==> src/rtl/ysyx_22040127_ifu_pkg.sv <==
`default_nettype none
// ============================================================================
// Module   : ysyx_22040127_ifu_pkg
// Brief    : Shared constants and helpers for the instruction-fetch stage.
// Revision : 1.0 - initial release
// ============================================================================
package ysyx_22040127_ifu_pkg;

  // Width of the {inst, pc} bundle handed to decode
  localparam int          IF_TO_ID_WIDTH = 64;

  // Default first fetch address after reset release
  localparam logic [31:0] IFU_RESET_PC   = 32'h8000_0000;

  // Pick the 32-bit instruction out of an aligned doubleword; the caller
  // passes pc[2], which says whether the instruction sits in the upper word
  function automatic logic [31:0] ifu_sel_word(input logic [63:0] dword,
                                               input logic        upper);
    return upper ? dword[63:32] : dword[31:0];
  endfunction

endpackage
`default_nettype wire

==> src/rtl/ysyx_22040127_ifu_fifo.sv <==
`default_nettype none
// ============================================================================
// Module   : ysyx_22040127_ifu_fifo
// Brief    : Small synchronous FIFO with push/pop/flush and occupancy count.
//            Flush has priority over a coincident push or pop.
// Revision : 1.0 - initial release
// ============================================================================
module ysyx_22040127_ifu_fifo #(
  parameter int WIDTH = 64,
  parameter int DEPTH = 2
) (
  input  logic                     clk,
  input  logic                     rst,
  input  logic                     i_push,
  input  logic [WIDTH-1:0]         i_data,
  input  logic                     i_pop,
  input  logic                     i_flush,
  output logic [WIDTH-1:0]         o_head,
  output logic                     o_empty,
  output logic                     o_full,
  output logic [$clog2(DEPTH):0]   o_count
);

  localparam int C_AW = $clog2(DEPTH);
  localparam int C_CW = C_AW + 1;

  logic [WIDTH-1:0] r_mem [DEPTH];
  logic [C_AW-1:0]  r_rd_ptr;
  logic [C_AW-1:0]  r_wr_ptr;
  logic [C_CW-1:0]  r_count;
  logic             w_push;
  logic             w_pop;

  assign o_empty = (r_count == '0);
  assign o_full  = (r_count == C_CW'(DEPTH));
  assign o_count = r_count;
  assign o_head  = r_mem[r_rd_ptr];

  // Guard against writing a full buffer or reading an empty one
  assign w_push  = i_push && !o_full;
  assign w_pop   = i_pop && !o_empty;

  // Storage array; contents need no reset because the count qualifies them
  always_ff @(posedge clk) begin
    if (w_push) begin
      r_mem[r_wr_ptr] <= i_data;
    end
  end

  // Pointer and occupancy bookkeeping; flush returns to the empty state
  always_ff @(posedge clk or negedge rst) begin
    if (!rst) begin
      r_rd_ptr <= '0;
      r_wr_ptr <= '0;
      r_count  <= '0;
    end else if (i_flush) begin
      r_rd_ptr <= '0;
      r_wr_ptr <= '0;
      r_count  <= '0;
    end else begin
      if (w_push) begin
        r_wr_ptr <= r_wr_ptr + C_AW'(1);
      end
      if (w_pop) begin
        r_rd_ptr <= r_rd_ptr + C_AW'(1);
      end
      case ({w_push, w_pop})
        2'b10:   r_count <= r_count + C_CW'(1);
        2'b01:   r_count <= r_count - C_CW'(1);
        default: r_count <= r_count;
      endcase
    end
  end

endmodule
`default_nettype wire

==> src/rtl/ysyx_22040127_ifu.sv <==
`default_nettype none
// ============================================================================
// Module   : ysyx_22040127_ifu
// Brief    : Instruction-fetch stage. Issues one outstanding PC request at a
//            time, buffers returned instructions and hands {inst, pc} to ID.
//            Branch redirects flush the buffer and squash in-flight fetches.
// Revision : 1.0 - initial release
// ============================================================================
module ysyx_22040127_ifu
  import ysyx_22040127_ifu_pkg::*;
#(
  parameter logic [31:0] RESET_PC   = IFU_RESET_PC,
  parameter int          FIFO_DEPTH = 2
) (
  input  logic                      clk,
  input  logic                      rst,
  input  logic                      id_allowin,
  output logic                      if_to_id_valid,
  output logic [IF_TO_ID_WIDTH-1:0] if_to_id_bus,
  output logic [31:0]               if_pc,
  input  logic                      id_branch_taken,
  input  logic [31:0]               id_branch_result,
  output logic                      imem_req_valid,
  input  logic                      imem_req_ready,
  output logic [31:0]               imem_req_addr,
  input  logic                      imem_resp_valid,
  input  logic [63:0]               imem_resp_data
);

  localparam int         C_CW      = $clog2(FIFO_DEPTH) + 1;
  localparam logic [1:0] C_ST_BOOT = 2'd0;
  localparam logic [1:0] C_ST_REQ  = 2'd1;
  localparam logic [1:0] C_ST_WAIT = 2'd2;

  logic [1:0]                r_state;
  logic [31:0]               r_fetch_pc;  // next address to request
  logic [31:0]               r_req_pc;    // address of the in-flight request
  logic [31:0]               r_hold_pc;   // address of a stalled, squashed request
  logic                      r_hold;      // stalled request must be dropped on accept
  logic                      r_discard;   // in-flight response must be dropped

  logic [C_CW-1:0]           w_count;
  logic                      w_empty;
  logic                      w_full;
  logic [IF_TO_ID_WIDTH-1:0] w_head;
  logic                      w_credit;
  logic                      w_req_fire;
  logic                      w_push;
  logic                      w_pop;
  logic [31:0]               w_target;
  logic [IF_TO_ID_WIDTH-1:0] w_push_data;
  logic                      w_unused;

  // Only one request may be outstanding, so a free slot is enough credit
  assign w_credit       = (w_count < C_CW'(FIFO_DEPTH));
  assign imem_req_valid = (r_state == C_ST_REQ) && w_credit;
  // A stalled request keeps its address even after a redirect
  assign imem_req_addr  = r_hold ? r_hold_pc : r_fetch_pc;
  assign w_req_fire     = imem_req_valid && imem_req_ready;

  assign w_target       = {id_branch_result[31:2], 2'b00};
  assign w_unused       = &{1'b0, id_branch_result[1:0], w_full};

  // A redirect in the same cycle flushes, so the response is not kept
  assign w_push         = (r_state == C_ST_WAIT) && imem_resp_valid &&
                          !r_discard && !id_branch_taken;
  assign w_push_data    = {ifu_sel_word(imem_resp_data, r_req_pc[2]), r_req_pc};
  assign w_pop          = if_to_id_valid && id_allowin;

  ysyx_22040127_ifu_fifo #(
    .WIDTH (IF_TO_ID_WIDTH),
    .DEPTH (FIFO_DEPTH)
  ) u_fifo (
    .clk     (clk),
    .rst     (rst),
    .i_push  (w_push),
    .i_data  (w_push_data),
    .i_pop   (w_pop),
    .i_flush (id_branch_taken),
    .o_head  (w_head),
    .o_empty (w_empty),
    .o_full  (w_full),
    .o_count (w_count)
  );

  assign if_to_id_valid = !w_empty;
  assign if_to_id_bus   = w_head;
  assign if_pc          = w_empty ? RESET_PC : w_head[31:0];

  // Fetch FSM: BOOT for one cycle, then alternate REQ / WAIT
  always_ff @(posedge clk or negedge rst) begin
    if (!rst) begin
      r_state  <= C_ST_BOOT;
      r_req_pc <= RESET_PC;
    end else begin
      case (r_state)
        C_ST_BOOT: r_state <= C_ST_REQ;
        C_ST_REQ: begin
          if (w_req_fire) begin
            r_state  <= C_ST_WAIT;
            r_req_pc <= imem_req_addr;
          end
        end
        C_ST_WAIT: begin
          if (imem_resp_valid) begin
            r_state <= C_ST_REQ;
          end
        end
        default: r_state <= C_ST_BOOT;
      endcase
    end
  end

  // Next fetch address: redirect target wins, otherwise advance on accept
  always_ff @(posedge clk or negedge rst) begin
    if (!rst) begin
      r_fetch_pc <= RESET_PC;
    end else if (id_branch_taken) begin
      r_fetch_pc <= w_target;
    end else if (w_req_fire && !r_hold) begin
      r_fetch_pc <= r_fetch_pc + 32'd4;
    end
  end

  // Remember a stalled request that a redirect has made stale
  always_ff @(posedge clk or negedge rst) begin
    if (!rst) begin
      r_hold    <= 1'b0;
      r_hold_pc <= RESET_PC;
    end else if (w_req_fire) begin
      r_hold    <= 1'b0;
    end else if (id_branch_taken && imem_req_valid) begin
      r_hold    <= 1'b1;
      r_hold_pc <= imem_req_addr;
    end
  end

  // Mark the in-flight response for dropping when a redirect overtakes it
  always_ff @(posedge clk or negedge rst) begin
    if (!rst) begin
      r_discard <= 1'b0;
    end else begin
      case (r_state)
        C_ST_REQ: begin
          if (w_req_fire && (id_branch_taken || r_hold)) begin
            r_discard <= 1'b1;
          end
        end
        C_ST_WAIT: begin
          if (imem_resp_valid) begin
            r_discard <= 1'b0;
          end else if (id_branch_taken) begin
            r_discard <= 1'b1;
          end
        end
        default: r_discard <= 1'b0;
      endcase
    end
  end

endmodule
`default_nettype wire

==> config.mk <==
export PLATFORM = ihp-sg13g2
export DESIGN_NAME = ysyx_22040127_ifu
export DESIGN_NICKNAME = d
export VERILOG_FILES = /design/src/rtl/ysyx_22040127_ifu_pkg.sv /design/src/rtl/ysyx_22040127_ifu_fifo.sv /design/src/rtl/ysyx_22040127_ifu.sv
export SDC_FILE = /design/constraint.sdc
export NUM_CORES = 1
export LEC_CHECK = 0
export BUFFER_PORTS_ARGS = -buffer_cell sg13g2_buf_4
export CAP_MARGIN = 20
export CORE_MARGIN = 20
export CORE_UTILIZATION = 43
export CTS_CLUSTER_DIAMETER = 40
export DETAILED_ROUTE_END_ITERATION = 6
export PLACE_DENSITY_LB_ADDON = 0.12
export SLEW_MARGIN = 25
export SYNTH_ARGS = -nofsm -noshare
export SYNTH_HDL_FRONTEND = slang
export SYNTH_SLANG_ARGS = --single-unit
==> constraint.sdc <==
create_clock -name clk -period 1.4 [get_ports clk]
set_input_delay 0.21 -clock clk [delete_from_list [all_inputs] [get_ports clk]]
set_output_delay 0.21 -clock clk [all_outputs]
set_load 0.05 [all_outputs]
==> results of run 1 <==
## layout by cell type (no fill, tap or decap), drive strengths merged, types with 31 or more instances in the layout
cell    Yosys  layout
tiehi       1     128
dfrbpq    230     230
and2       40      40
o21ai      70      70
a21oi      71      71
nand2      76      76
inv         8      31
mux2      214     214
nor2b      40      40
nor2       43      43
buf        78     468
## power by group through the flow
stage,Sequential [mW],Clock (mW),Combinational (mW)
after floorplan,11.9,0,4.95
after global placement,12.1,0,7.36
after detailed placement,12.2,0,7.41
after CTS,12.1,10.5,7.50
after global routing,12.3,10.7,8.05
final,12.1,10.4,7.49
## per-stage QoR
stage	util, %	worst slack (ns)	cell area (um2)	hold WS, ns
4_1_cts	61.9	-0.0116	28400	0.0137
6_report	62.5	0.0773	28700	0.0385
2_1_floorplan	-	0.0562	21200	0.256
3_3_place_gp	54.1	0.0114	24900	0.265
3_5_place_dp	54.1	-0.00217	24900	0.268
5_1_grt	62.5	0.00129	28700	0.00755
## final timing paths
kind / startpoint / slack, ns / endpoint
max: r_hold$_DFFE_PN0P_ / 0.08 / imem_req_addr[25]
min: id_branch_result[26] / 0.04 / r_fetch_pc[26]$_DFFE_PN0P_
max reg2reg: r_fetch_pc[21]$_DFFE_PN0P_ / 0.10 / r_fetch_pc[28]$_DFFE_PN0P_
min reg2reg: r_hold_pc[0]$_DFFE_PN0P_ / 0.27 / r_hold_pc[0]$_DFFE_PN0P_
max in group asynchronous: rst / 0.83 / r_req_pc[0]$_DFFE_PN0P_
min in group asynchronous: rst / 0.10 / r_fetch_pc[25]$_DFFE_PN0P_
## area by class of cell
cell class / count / area share (%)
sequential: 230 / 39.3
multi-input combinational: 646 / 27.9
timing repair buffer: 384 / 17.2
clock buffer: 84 / 11.5
tie: 128 / 3.24
clock inverter: 23 / 0.626
inverter: 8 / 0.152
## critical path: stages (launching register included)
cell      delay, ns
dfrbpq_2       0.19
buf_8          0.09
buf_8          0.08
buf_4          0.11
mux2_1         0.19
buf_4          0.12
## routing by layer
metal | global-route usage, % | up-vias | routed length, um
Metal1 | - | 4424 | -
Metal2 | 19.0 | 3440 | 21500
Metal3 | 13.5 | 57 | 18800
Metal4 | 0 | 2 | 253
Metal5 | 0 | - | 1
## flip-flops by register name (all words and copies together), names as in the netlist
signal	cells
r_hold	1
u_fifo.r_wr_ptr	1
r_req_pc	32
r_state	2
u_fifo.r_rd_ptr	1
r_hold_pc	32
u_fifo.o_count	2
u_fifo.r_mem	128
r_fetch_pc	30
r_discard	1
## cell families after synthesis
logic type | Yosys count
and+or+nand+nor | 257
DFF | 230
muxes | 214
AOI/OAI and AO/OA | 143
buffers and inverters | 86
xor gates and xnor gates | 32
other | 1
## synth_stat cells (all sizes together), types with 11 or more instances
master | count | area (um2)
dfrbpq | 230 | 11300
mux2 | 214 | 3880
buf | 78 | 1020
nand2 | 76 | 555
a21oi | 71 | 644
o21ai | 70 | 635
nor2 | 43 | 312
and2 | 40 | 363
nor2b | 40 | 370
xnor2 | 20 | 290
nor4 | 16 | 283
xor2 | 12 | 174
nand4 | 11 | 120
## repair_timing
action,in CTS,in global routing
setup buffers,7,10
hold buffers,0,0
endpoints found under the setup margin,78,123
resized for setup,14,27
pin swaps,1,4
==> reports/qor.txt, run 1 <==
======================================================================================
Status ..................................................................    completed
Relative slew slack .....................................................        88.1%
Mapped cell area ........................................................   0.0203 mm2
Register share of total power ...........................................        40.4%
Cell leakage power ......................................................      1330 nW
Routed Wire Length ......................................................     40600 um
Hold Fails Final Rpt ....................................................            0
Dominant combinational cell family by area after synthesis .............. multiplexers
Global Route Usage Sum ..................................................        7.98%
PortBufs ................................................................          229
Final Slew Violations ...................................................            0
Cells on worst reg2reg path .............................................            6
Simple-gate portion of the synthesized area .............................        11.4%
Number of cell rows .....................................................           56
Layout net count ........................................................         1562
FF+latch count, synth ...................................................          230
Clock latency of the later-clocked register in the worst-skew pair ......      0.34 ns
Clock power share .......................................................        34.7%
Clock Skew ..............................................................    0.0204 ns
X dimension of the die ..................................................       257 um
Share of post-route cells with drive strength above 1 ...................        27.4%
Clock buffer depth ......................................................            3
Combinational fraction of design power ..................................        25.0%
Pin count of the biggest net entering global routing ....................            9
Fill count ..............................................................         2272
Count of placed standard cells in the final layout, fillers left out ....         1503
Global-route wire length before repair ..................................     61000 um
Internal power contribution .............................................      22.3 mW
Core area ...............................................................   0.0459 mm2
Endpoints failing setup .................................................            0
Slew at the pin closest to its max-slew limit ...........................     0.299 ns
Max-capacitance violation count .........................................            0
Initial Util ............................................................        44.2%
Xor/xnor share of the synthesized area ..................................        2.29%
Last weighted congestion value of the routability-driven placer .........        0.533
Switching fraction of total power .......................................        25.5%
DP Wirelength ...........................................................     31500 um
Vias ....................................................................         7923
Area occupied by registers ..............................................   0.0113 mm2
DRC .....................................................................            0
Fin Setup TNS ...........................................................         0 ns
FMAX ....................................................................      756 MHz
N_taps ..................................................................            0
Number of distinct standard cells referenced by the synthesized netlist .           29
Number of buffers created by CTS ........................................           62
Via count of the first global-routing pass ..............................         8762
Fraction of the cycle the final worst path needs ........................        94.5%
Post-synth top flop .....................................................     dfrbpq_1
Top fanout value on the critical path ...................................            8
Final antenna-violating net count .......................................            0
Total area of multi-input combinational cells ...........................  0.00800 mm2
Clock sink count ........................................................          230
Required time of the critical path ......................................      1.19 ns
Worst-case vdd ir drop ..................................................     19400 uV
Portion of netlist area occupied by mux cells ...........................        19.1%
Compound-Gate Fraction of Synth Area ....................................        6.42%
Sw power ................................................................      7.66 mW
Classification of the worst setup path .................................. flop to output port
Clock tree from TritonCTS ...............................................        built
Ports ...................................................................          232
Diode count .............................................................            0
DRC violation total after the first TritonRoute iteration ...............          296
Clock slew at the register clock pins of the worst setup and hold paths .      0.03 ns
Areal power density over the cells ......................................  1050 mW/mm2
Worst Setup End Kind ....................................................  output port
Die boundary height .....................................................       257 um
Number of warnings issued by yosys ......................................            1
Via density per instance ................................................         5.27
Pins over their fanout limit ............................................            0
Mapped Avg Cell Area ....................................................     21.1 um2
Detailed-router iteration count before antenna repair ...................            5
Number of antenna violations at the first check in global routing .......            0
Startpoint type of the worst setup path .................................         flop
Post-route total power ..................................................      30.0 mW
Detail-routed net length per standard cell ..............................      27.0 um
Register area share after synthesis .....................................        55.5%
Gate Count Post-Synth ...................................................          963
Overall die area ........................................................   0.0662 mm2
Setup repair after global routing missed its margin .....................        false
Gr ovfl total ...........................................................            0
Instance count after placement with tap cells included ..................         1380
Area delta synth->final .................................................        41.2%
Worst hold path depth ...................................................            3
HP Class ................................................................ input pin to flop
H-tree level count ......................................................            3
Data arrival time of the worst path .....................................      1.11 ns
Final period demand of the worst path ...................................      1.32 ns
Root buf cell ...........................................................        buf_8
======================================================================================
Power figures use the tool's default switching activity.
==> inputs of run 2 (changes only) <==
--- a/config.mk
+++ b/config.mk
@@ -15,4 +15,5 @@
 export SLEW_MARGIN = 25
 export SYNTH_ARGS = -nofsm -noshare
 export SYNTH_HDL_FRONTEND = slang
+export SYNTH_HIERARCHICAL = 1
 export SYNTH_SLANG_ARGS = --single-unit
==> run 2 against run 1 <==
Synthesized area increased by 1.5%. Clock skew down 0.014 ns. Critical endpoint is now if_pc[12]. Register-to-register slack barely moved. Sequential cell count unchanged. Design area shrank 0.31%. Largest power group unchanged. Setup slack got worse by 0.021 ns.
==> reports/qor.txt, run 2 <==
======================================================================================
Relative slew slack .....................................................        89.3%   +1.2 points
H-tree level count ......................................................            3   unchanged
Most used standard cell by instance count after synthesis ...............       mux2_1
Fin Setup TNS ...........................................................         0 ns   unchanged
Largest area contributor in the synthesized netlist .....................     dfrbpq_1
Detailed-router iteration count before antenna repair ...................            4   -1
Global-route wire length before repair ..................................     57000 um   -6.7%
N_taps ..................................................................            0   unchanged
Via count of the first global-routing pass ..............................         8154   -6.9%
Instance count after placement with tap cells included ..................         1285   -6.9%
FF+latch count, synth ...................................................          230   unchanged
Pin count of the biggest net entering global routing ....................            9   unchanged
Metal4 routed WL ........................................................       299 um   +18%
Pins over their fanout limit ............................................            0   unchanged
Area delta synth->final .................................................        38.6%
Last weighted congestion value of the routability-driven placer .........        0.512   -3.9%
Ordered cell list for the critical path ................................. buf_8 -> buf_4 -> mux2_1 -> nor2b_2 -> buf_8
Post-synth top flop .....................................................     dfrbpq_1
Mapped cell area ........................................................   0.0206 mm2   +1.5%
Mapped Avg Cell Area ....................................................     23.8 um2   +13%
Global Route Usage Sum ..................................................        7.39%   -0.59 points
PortBufs ................................................................          229   unchanged
Clock buffer depth ......................................................            3   unchanged
X dimension of the die ..................................................       259 um   +0.65%
DRC violation total after the first TritonRoute iteration ...............          212   -28%
Number of buffers created by CTS ........................................           56   -9.7%
Top fanout value on the critical path ...................................            8   unchanged
Hold Fails Final Rpt ....................................................            0   unchanged
DP Wirelength ...........................................................     30400 um   -3.3%
Count of placed standard cells in the final layout, fillers left out ....         1395   -7.2%
Initial Util ............................................................        43.8%   -0.40 points
DRC .....................................................................            0   unchanged
Die boundary height .....................................................       259 um   +0.65%
Final antenna-violating net count .......................................            0   unchanged
Detail-routed net length per standard cell ..............................      27.1 um   +0.60%
Max-capacitance violation count .........................................            0   unchanged
Buffers plus inverters on the worst setup path ..........................            3   -1
Status ..................................................................    completed
Slew at the pin closest to its max-slew limit ...........................     0.269 ns   -0.0301 ns
Final Slew Violations ...................................................            0   unchanged
Register area share after synthesis .....................................        54.6%   -0.84 points
Data arrival time of the worst path .....................................      1.13 ns   +0.02 ns
Areal power density over the cells ......................................  1020 mW/mm2   -2.4%
Regs by FF count ........................................................ u_fifo/r_mem (128), r_hold_pc (32), r_req_pc (32)
Gate Count Post-Synth ...................................................          866   -10%
Startpoint type of the worst setup path .................................         flop
Top-area cell type share of the netlist area ............................        54.6%   -0.84 points
HP Class ................................................................ input pin to flop
Dominant cells by area after synthesis .................................. dfrbpq_1, mux2_1, buf_16
Slowest stage delay, CP .................................................      0.21 ns   +0.02 ns
Root buf cell ...........................................................        buf_8
Flip-flop count of the largest register after layout ....................          128   unchanged
Fraction of the cycle the final worst path needs ........................        96.0%   +1.5 points
Overall die area ........................................................   0.0671 mm2   +1.3%
Clock sink count ........................................................          230   unchanged
Cell leakage power ......................................................      1420 nW   +6.7%
Routed Wire Length ......................................................     37900 um   -6.6%
Number of warnings issued by yosys ......................................            4   +3
Via density per instance ................................................         5.21   -1.1%
Worst Setup End Kind ....................................................  output port
Cell family contributing the most delay on the critical path ............ buffers and inverters
Highest-count cells in the layout ignoring fill and taps ................ mux2_1, buf_4, dfrbpq_1, tiehi, buf_1
Final period demand of the worst path ...................................      1.34 ns   +0.0208 ns
Worst-case vdd ir drop ..................................................     18900 uV   -2.9%
Length of routed Metal3 wiring ..........................................     17700 um   -5.9%
Classification of the worst setup path .................................. flop to output port
Number of distinct standard cells referenced by the synthesized netlist .           35   +21%
Vias ....................................................................         7273   -8.2%
FMAX ....................................................................      744 MHz   -1.5%
Clock tree from TritonCTS ...............................................        built
Layout net count ........................................................         1462   -6.4%
Setup repair after global routing missed its margin .....................         true
Slowest cell on the critical path .......................................     dfrbpq_2
Number of antenna violations at the first check in global routing .......            0   unchanged
Most numerous cell on the critical path .................................        buf_8
Required time of the critical path ......................................      1.19 ns   about the same
Clock slew at the register clock pins of the worst setup and hold paths .      0.02 ns   about the same
Leading cell type in the layout, fill and taps excluded .................       mux2_1
Clock Skew ..............................................................   0.00683 ns   -0.0136 ns
Share of post-route cells with drive strength above 1 ...................        31.0%   +3.6 points
Ports ...................................................................          232   unchanged
Reg2Reg Setup Slack .....................................................      0.11 ns   about the same
Tightest hold margin ....................................................    0.0586 ns   +0.0201 ns
Register name with the most flops ....................................... u_fifo/r_mem
Gr ovfl total ...........................................................            0   unchanged
Clock latency of the later-clocked register in the worst-skew pair ......      0.31 ns   -0.03 ns
Diode count .............................................................            0   unchanged
Endpoints failing setup .................................................            0   unchanged
Leading post-synthesis cells by instance count .......................... mux2_1, dfrbpq_1, nand2_1
Wl on Metal2 ............................................................     19900 um   -7.6%
Number of cell rows .....................................................           57   +1.8%
Core area ...............................................................   0.0471 mm2   +2.5%
======================================================================================
==> run 2: worst register-to-register path, stage delays in order (launching register included) <==
cell and delay (ns):
dfrbpq_2 0.22, buf_1 0.11, nor2b_2 0.08, nand4_1 0.17
buf_8 0.15, buf_16 0.09, nor4_2 0.15, xnor2_1 0.12
o21ai_1 0.07
==> run 2: cell families (layout without fill, tap and decap cells) <==
family,Yosys count,count (layout),share of synthesized area (%)
buffers and inverters,76,478,5.78
other,1,128,0.0352
AND/OR/NAND/NOR,173,173,8.43
multiplexers,304,304,26.7
AO/OA/AOI/OAI,54,54,2.44
XOR/XNOR,28,28,1.97
flip-flops,230,230,54.6
==> run 2: per-layer routing <==
layer,up-vias,global-route usage [%],share of wire [%]
Metal4,0,0,0.79
Metal3,23,12.6,47
Metal5,-,0,0
Metal1,4145,-,-
Metal2,3105,17.5,53
==> run 2: final timing paths <==
check / startpoint / end / depth (start not counted)
max: u_fifo/r_rd_ptr$_DFFE_PN0P_ / if_pc[12] / 5
min: id_branch_result[15] / r_fetch_pc[15]$_DFFE_PN0P_ / 3
max reg2reg: r_hold$_DFFE_PN0P_ / r_fetch_pc[25]$_DFFE_PN0P_ / 8
min reg2reg: r_hold_pc[0]$_DFFE_PN0P_ / r_hold_pc[0]$_DFFE_PN0P_ / 1
max in group asynchronous: rst / r_hold_pc[20]$_DFFE_PN0P_ / 3
min in group asynchronous: rst / r_fetch_pc[25]$_DFFE_PN0P_ / 1
==> run 2: per-stage QoR <==
| step | worst slack, ns | utilization [%] | power [mW] | cell area (um2) |
|---|---|---|---|---|
| 6_report | 0.0565 | 60.8 | 29.2 | 28600 |
| 5_1_grt | -0.0263 | 60.8 | 30.3 | 28600 |
| 4_1_cts | 0.00120 | 60.0 | 29.4 | 28200 |
| 3_5_place_dp | -0.0141 | 53.2 | 20.0 | 25000 |
| 3_3_place_gp | 0.0294 | 53.2 | 19.9 | 25000 |
| 2_1_floorplan | 0.0509 | - | 17.3 | 21600 |
==> run 2: repair_timing <==
| item | 4_1_cts | 5_1_grt |
|---|---|---|
| resized for setup | 28 | 48 |
| hold buffers | 0 | 0 |
| setup buffers | 5 | 12 |
| endpoints found under the setup margin | 97 | 94 |
| pin swaps | 4 | 2 |
==> run 2: power breakdown <==
group	total [mW]	internal [mW]	switching (mW)
logic	7.81	3.75	4.06
clock network	9.25	6.72	2.53
registers	12.1	11.4	0.686
total	29.2	21.9	7.28
==> run 2: final cells by class <==
type / instances / area (um2)
multi-input combinational: 559 / 8260
fill: 2301 / 18500
timing repair buffer: 370 / 4970
clock buffer: 73 / 2940
inverter: 15 / 87.1
clock inverter: 20 / 140
tie: 128 / 929
sequential: 230 / 11300
==> inputs of run 3 (changes only) <==
--- a/config.mk
+++ b/config.mk
@@ -8,7 +8,7 @@
 export BUFFER_PORTS_ARGS = -buffer_cell sg13g2_buf_4
 export CAP_MARGIN = 20
 export CORE_MARGIN = 20
-export CORE_UTILIZATION = 43
+export CORE_UTILIZATION = 50
 export CTS_CLUSTER_DIAMETER = 40
 export DETAILED_ROUTE_END_ITERATION = 6
 export PLACE_DENSITY_LB_ADDON = 0.12
==> run 3 against run 2 <==
Sequential power about the same. Design area increased by 0.13%. Highest routed layer is now Metal5. Clock power is 8.5% lower. Die area shrank 12%. Sequential share of layout area about the same. Combinational power is 3.2% higher. Sequential cell count is the same. Critical path depth down 1. Clock skew down 0.0022 ns.
==> reports/qor.txt, run 3 (synthesis results as in run 2) <==
======================================================================================
Highest-count cells in the layout ignoring fill and taps ................ mux2_1, dfrbpq_1, buf_4, tiehi, buf_1
Final antenna-violating net count .......................................            0   unchanged
Ports ...................................................................          232   unchanged
Internal power contribution .............................................      21.4 mW   -2.3%
Pre-CTS setup slack .....................................................   -0.0663 ns   -0.0522 ns
Slew at the pin closest to its max-slew limit ...........................     0.244 ns   -0.0253 ns
Last weighted congestion value of the routability-driven placer .........        0.511   -0.20%
Endpoints failing setup .................................................            0   unchanged
Fin Setup TNS ...........................................................         0 ns   unchanged
Buffers plus inverters on the worst setup path ..........................            3   unchanged
Diode count .............................................................            0   unchanged
Overall die area ........................................................   0.0591 mm2   -12%
Regs by FF count ........................................................ u_fifo/r_mem (128), r_hold_pc (32), r_req_pc (32)
H-tree level count ......................................................            3   unchanged
Slowest stage delay, CP .................................................      0.23 ns   +0.02 ns
Most numerous cell on the critical path .................................        buf_4
Area delta synth->final .................................................        38.8%
Die boundary height .....................................................       243 um   -6.1%
Vias ....................................................................         7385   +1.5%
Slowest cell on the critical path .......................................     dfrbpq_2
Via density per instance ................................................         5.28   +1.2%
Hold_buf cts ............................................................            0   unchanged
Terminus of the critical flop-to-flop path .............................. u_fifo/r_mem[0][17]$_DFFE_PP_
Core area ...............................................................   0.0406 mm2   -14%
Clock sink count ........................................................          230   unchanged
Detail-routed net length per standard cell ..............................      27.5 um   +1.1%
Data arrival time of the worst path .....................................      1.14 ns   about the same
Clock buffer depth ......................................................            3   unchanged
Fraction of the cycle the final worst path needs ........................        96.8%   +0.82 points
Cell leakage power ......................................................      1020 nW   -28%
Switching fraction of total power .......................................        25.3%   +0.42 points
Routed Wire Length ......................................................     38400 um   +1.5%
Fill count ..............................................................         1748   -24%
Global Route Usage Sum ..................................................        8.55%   +1.2 points
Number of cell rows .....................................................           53   -7.0%
Number of stages on the worst setup path ................................            4   -1
Status ..................................................................    completed
Sw power ................................................................      7.26 mW   -0.15%
DRC .....................................................................            0   unchanged
Final period demand of the worst path ...................................      1.35 ns   +0.0115 ns
Clock slew at the register clock pins of the worst setup and hold paths .      0.02 ns   about the same
Clock latency of the later-clocked register in the worst-skew pair ......      0.31 ns   about the same
Worst Setup End Kind ....................................................  output port
FMAX ....................................................................      738 MHz   -0.85%
PortBufs ................................................................          229   unchanged
Number of buffers created by CTS ........................................           51   -8.9%
Worst hold path depth ...................................................            3   unchanged
Worst setup endpoint .................................................... if_to_id_bus[37]
Combinational fraction of design power ..................................        28.1%   +1.3 points
Top fanout value on the critical path ...................................            8   unchanged
Relative slew slack .....................................................        90.3%   +1.0 points
Startpoint type of the worst setup path .................................         flop
Register name with the most flops ....................................... u_fifo/r_mem
Flip-flop count of the largest register after layout ....................          128   unchanged
Via count of the first global-routing pass ..............................         8219   +0.80%
HP Class ................................................................ input pin to flop
Reg-to-reg critical path startpoint ..................................... r_discard$_DFFE_PN0P_
Final critical-path setup slack .........................................    0.0450 ns   -0.0115 ns
Reg2Reg Setup Slack .....................................................      0.07 ns   -0.04 ns
Clock tree from TritonCTS ...............................................        built
Worst-case vdd ir drop ..................................................     27200 uV   +44%
Initial Util ............................................................        50.8%   +7.0 points
Pins over their fanout limit ............................................            0   unchanged
Cells on worst reg2reg path .............................................            8   unchanged
Max-capacitance violation count .........................................            0   unchanged
Leading cell type in the layout, fill and taps excluded .................       mux2_1
Classification of the worst setup path .................................. flop to output port
Required time of the critical path ......................................      1.19 ns   about the same
Layout net count ........................................................         1467   +0.34%
Ordered cell list for the critical path ................................. buf_4 -> buf_4 -> mux2_1 -> buf_4
Clock Skew ..............................................................   0.00467 ns   -0.00215 ns
Pin count of the biggest net entering global routing ....................            9   unchanged
Gr ovfl total ...........................................................            0   unchanged
Hold Fails Final Rpt ....................................................            0   unchanged
Setup repair after global routing missed its margin .....................         true
Root buf cell ...........................................................        buf_8
N_taps ..................................................................            0   unchanged
Final Slew Violations ...................................................            0   unchanged
Register share of total power ...........................................        42.4%   +0.9 points
DP Wirelength ...........................................................     30500 um   +0.18%
Global-route wire length before repair ..................................     58400 um   +2.6%
Cell family contributing the most delay on the critical path ............ buffers and inverters
X dimension of the die ..................................................       243 um   -6.1%
Clock power share .......................................................        29.5%   -2.2 points
Detailed-router iteration count before antenna repair ...................            5   +1
Share of post-route cells with drive strength above 1 ...................        32.0%   +1.0 points
Number of antenna violations at the first check in global routing .......            0   unchanged
Worst setup startpoint .................................................. u_fifo/r_rd_ptr$_DFFE_PN0P_
DRC violation total after the first TritonRoute iteration ...............          264   +25%
Areal power density over the cells ......................................  1000 mW/mm2   -1.9%
======================================================================================
==> run 3: changes by cell type in the layout (fill, tap and decap cells not counted), sizes merged <==
cell / previous run / this run
inv: 35 / 37
buf: 443 / 446
==> run 3: how the worst min path moves through the flow <==
stage	start	endpoint	slack [ns]
2_1_floorplan	r_hold_pc[0]$_DFFE_PN0P_	r_hold_pc[0]$_DFFE_PN0P_	0.25
6_report	id_branch_result[24]	r_fetch_pc[24]$_DFFE_PN0P_	0.06
3_5_place_dp	r_hold_pc[0]$_DFFE_PN0P_	r_hold_pc[0]$_DFFE_PN0P_	0.27
5_1_grt	id_branch_result[17]	r_fetch_pc[17]$_DFFE_PN0P_	0.03
3_3_place_gp	r_hold_pc[0]$_DFFE_PN0P_	r_hold_pc[0]$_DFFE_PN0P_	0.26
4_1_cts	id_branch_result[23]	r_fetch_pc[23]$_DFFE_PN0P_	0.03
==> run 3: per-stage QoR <==
step | power, mW | instances | hold WS [ns] | util, % | cell area [um2]
final | 28.7 | 1400 | 0.0601 | 70.6 | 28600
after floorplan | 17.3 | 993 | 0.255 | - | 21600
after global placement | 19.9 | 1285 | 0.264 | 61.8 | 25100
after global routing | 29.7 | 1400 | 0.0259 | 70.6 | 28600
after CTS | 28.6 | 1377 | 0.0314 | 69.1 | 28000
after detailed placement | 20.0 | 1285 | 0.266 | 61.8 | 25100
==> run 3: worst min-delay path, cell delays in order <==
cell	delay (ns)
buf_4	0.06
nand2_1	0.03
o21ai_1	0.04
==> run 3: layout make-up <==
class | count | area (um2) | area share (%)
Clock buffer | 66 | 2620 | 9.16
Tie cell | 128 | 929 | 3.24
Multi-Input combinational cell | 559 | 8270 | 28.9
Sequential cell | 230 | 11300 | 39.4
Inverter | 15 | 87.1 | 0.304
Timing Repair Buffer | 380 | 5280 | 18.4
Clock inverter | 22 | 172 | 0.602
==> run 3: per-layer routing <==
metal	routed length (um)	GRT usage, %	vias to the layer above
Metal5	25	0	-
Metal4	128	0.0740	6
Metal3	17400	14.1	37
Metal2	20900	20.7	3193
Metal1	-	-	4149
==> run 3: power groups by stage <==
stage	Sequential, mW	Combinational [mW]	Clock [mW]
after floorplan	11.9	5.32	0
after global placement	12.2	7.70	0
after detailed placement	12.2	7.77	0
after CTS	12.2	7.87	8.53
after global routing	12.3	8.58	8.81
final	12.1	8.06	8.46
==> run 3: repair_timing <==
action,in CTS,in global routing
pin swaps,3,10
setup buffers,4,25
gates resized for setup,27,75
endpoints found under the hold margin,0,0
endpoints found under the setup margin,99,168
gates cloned,0,0
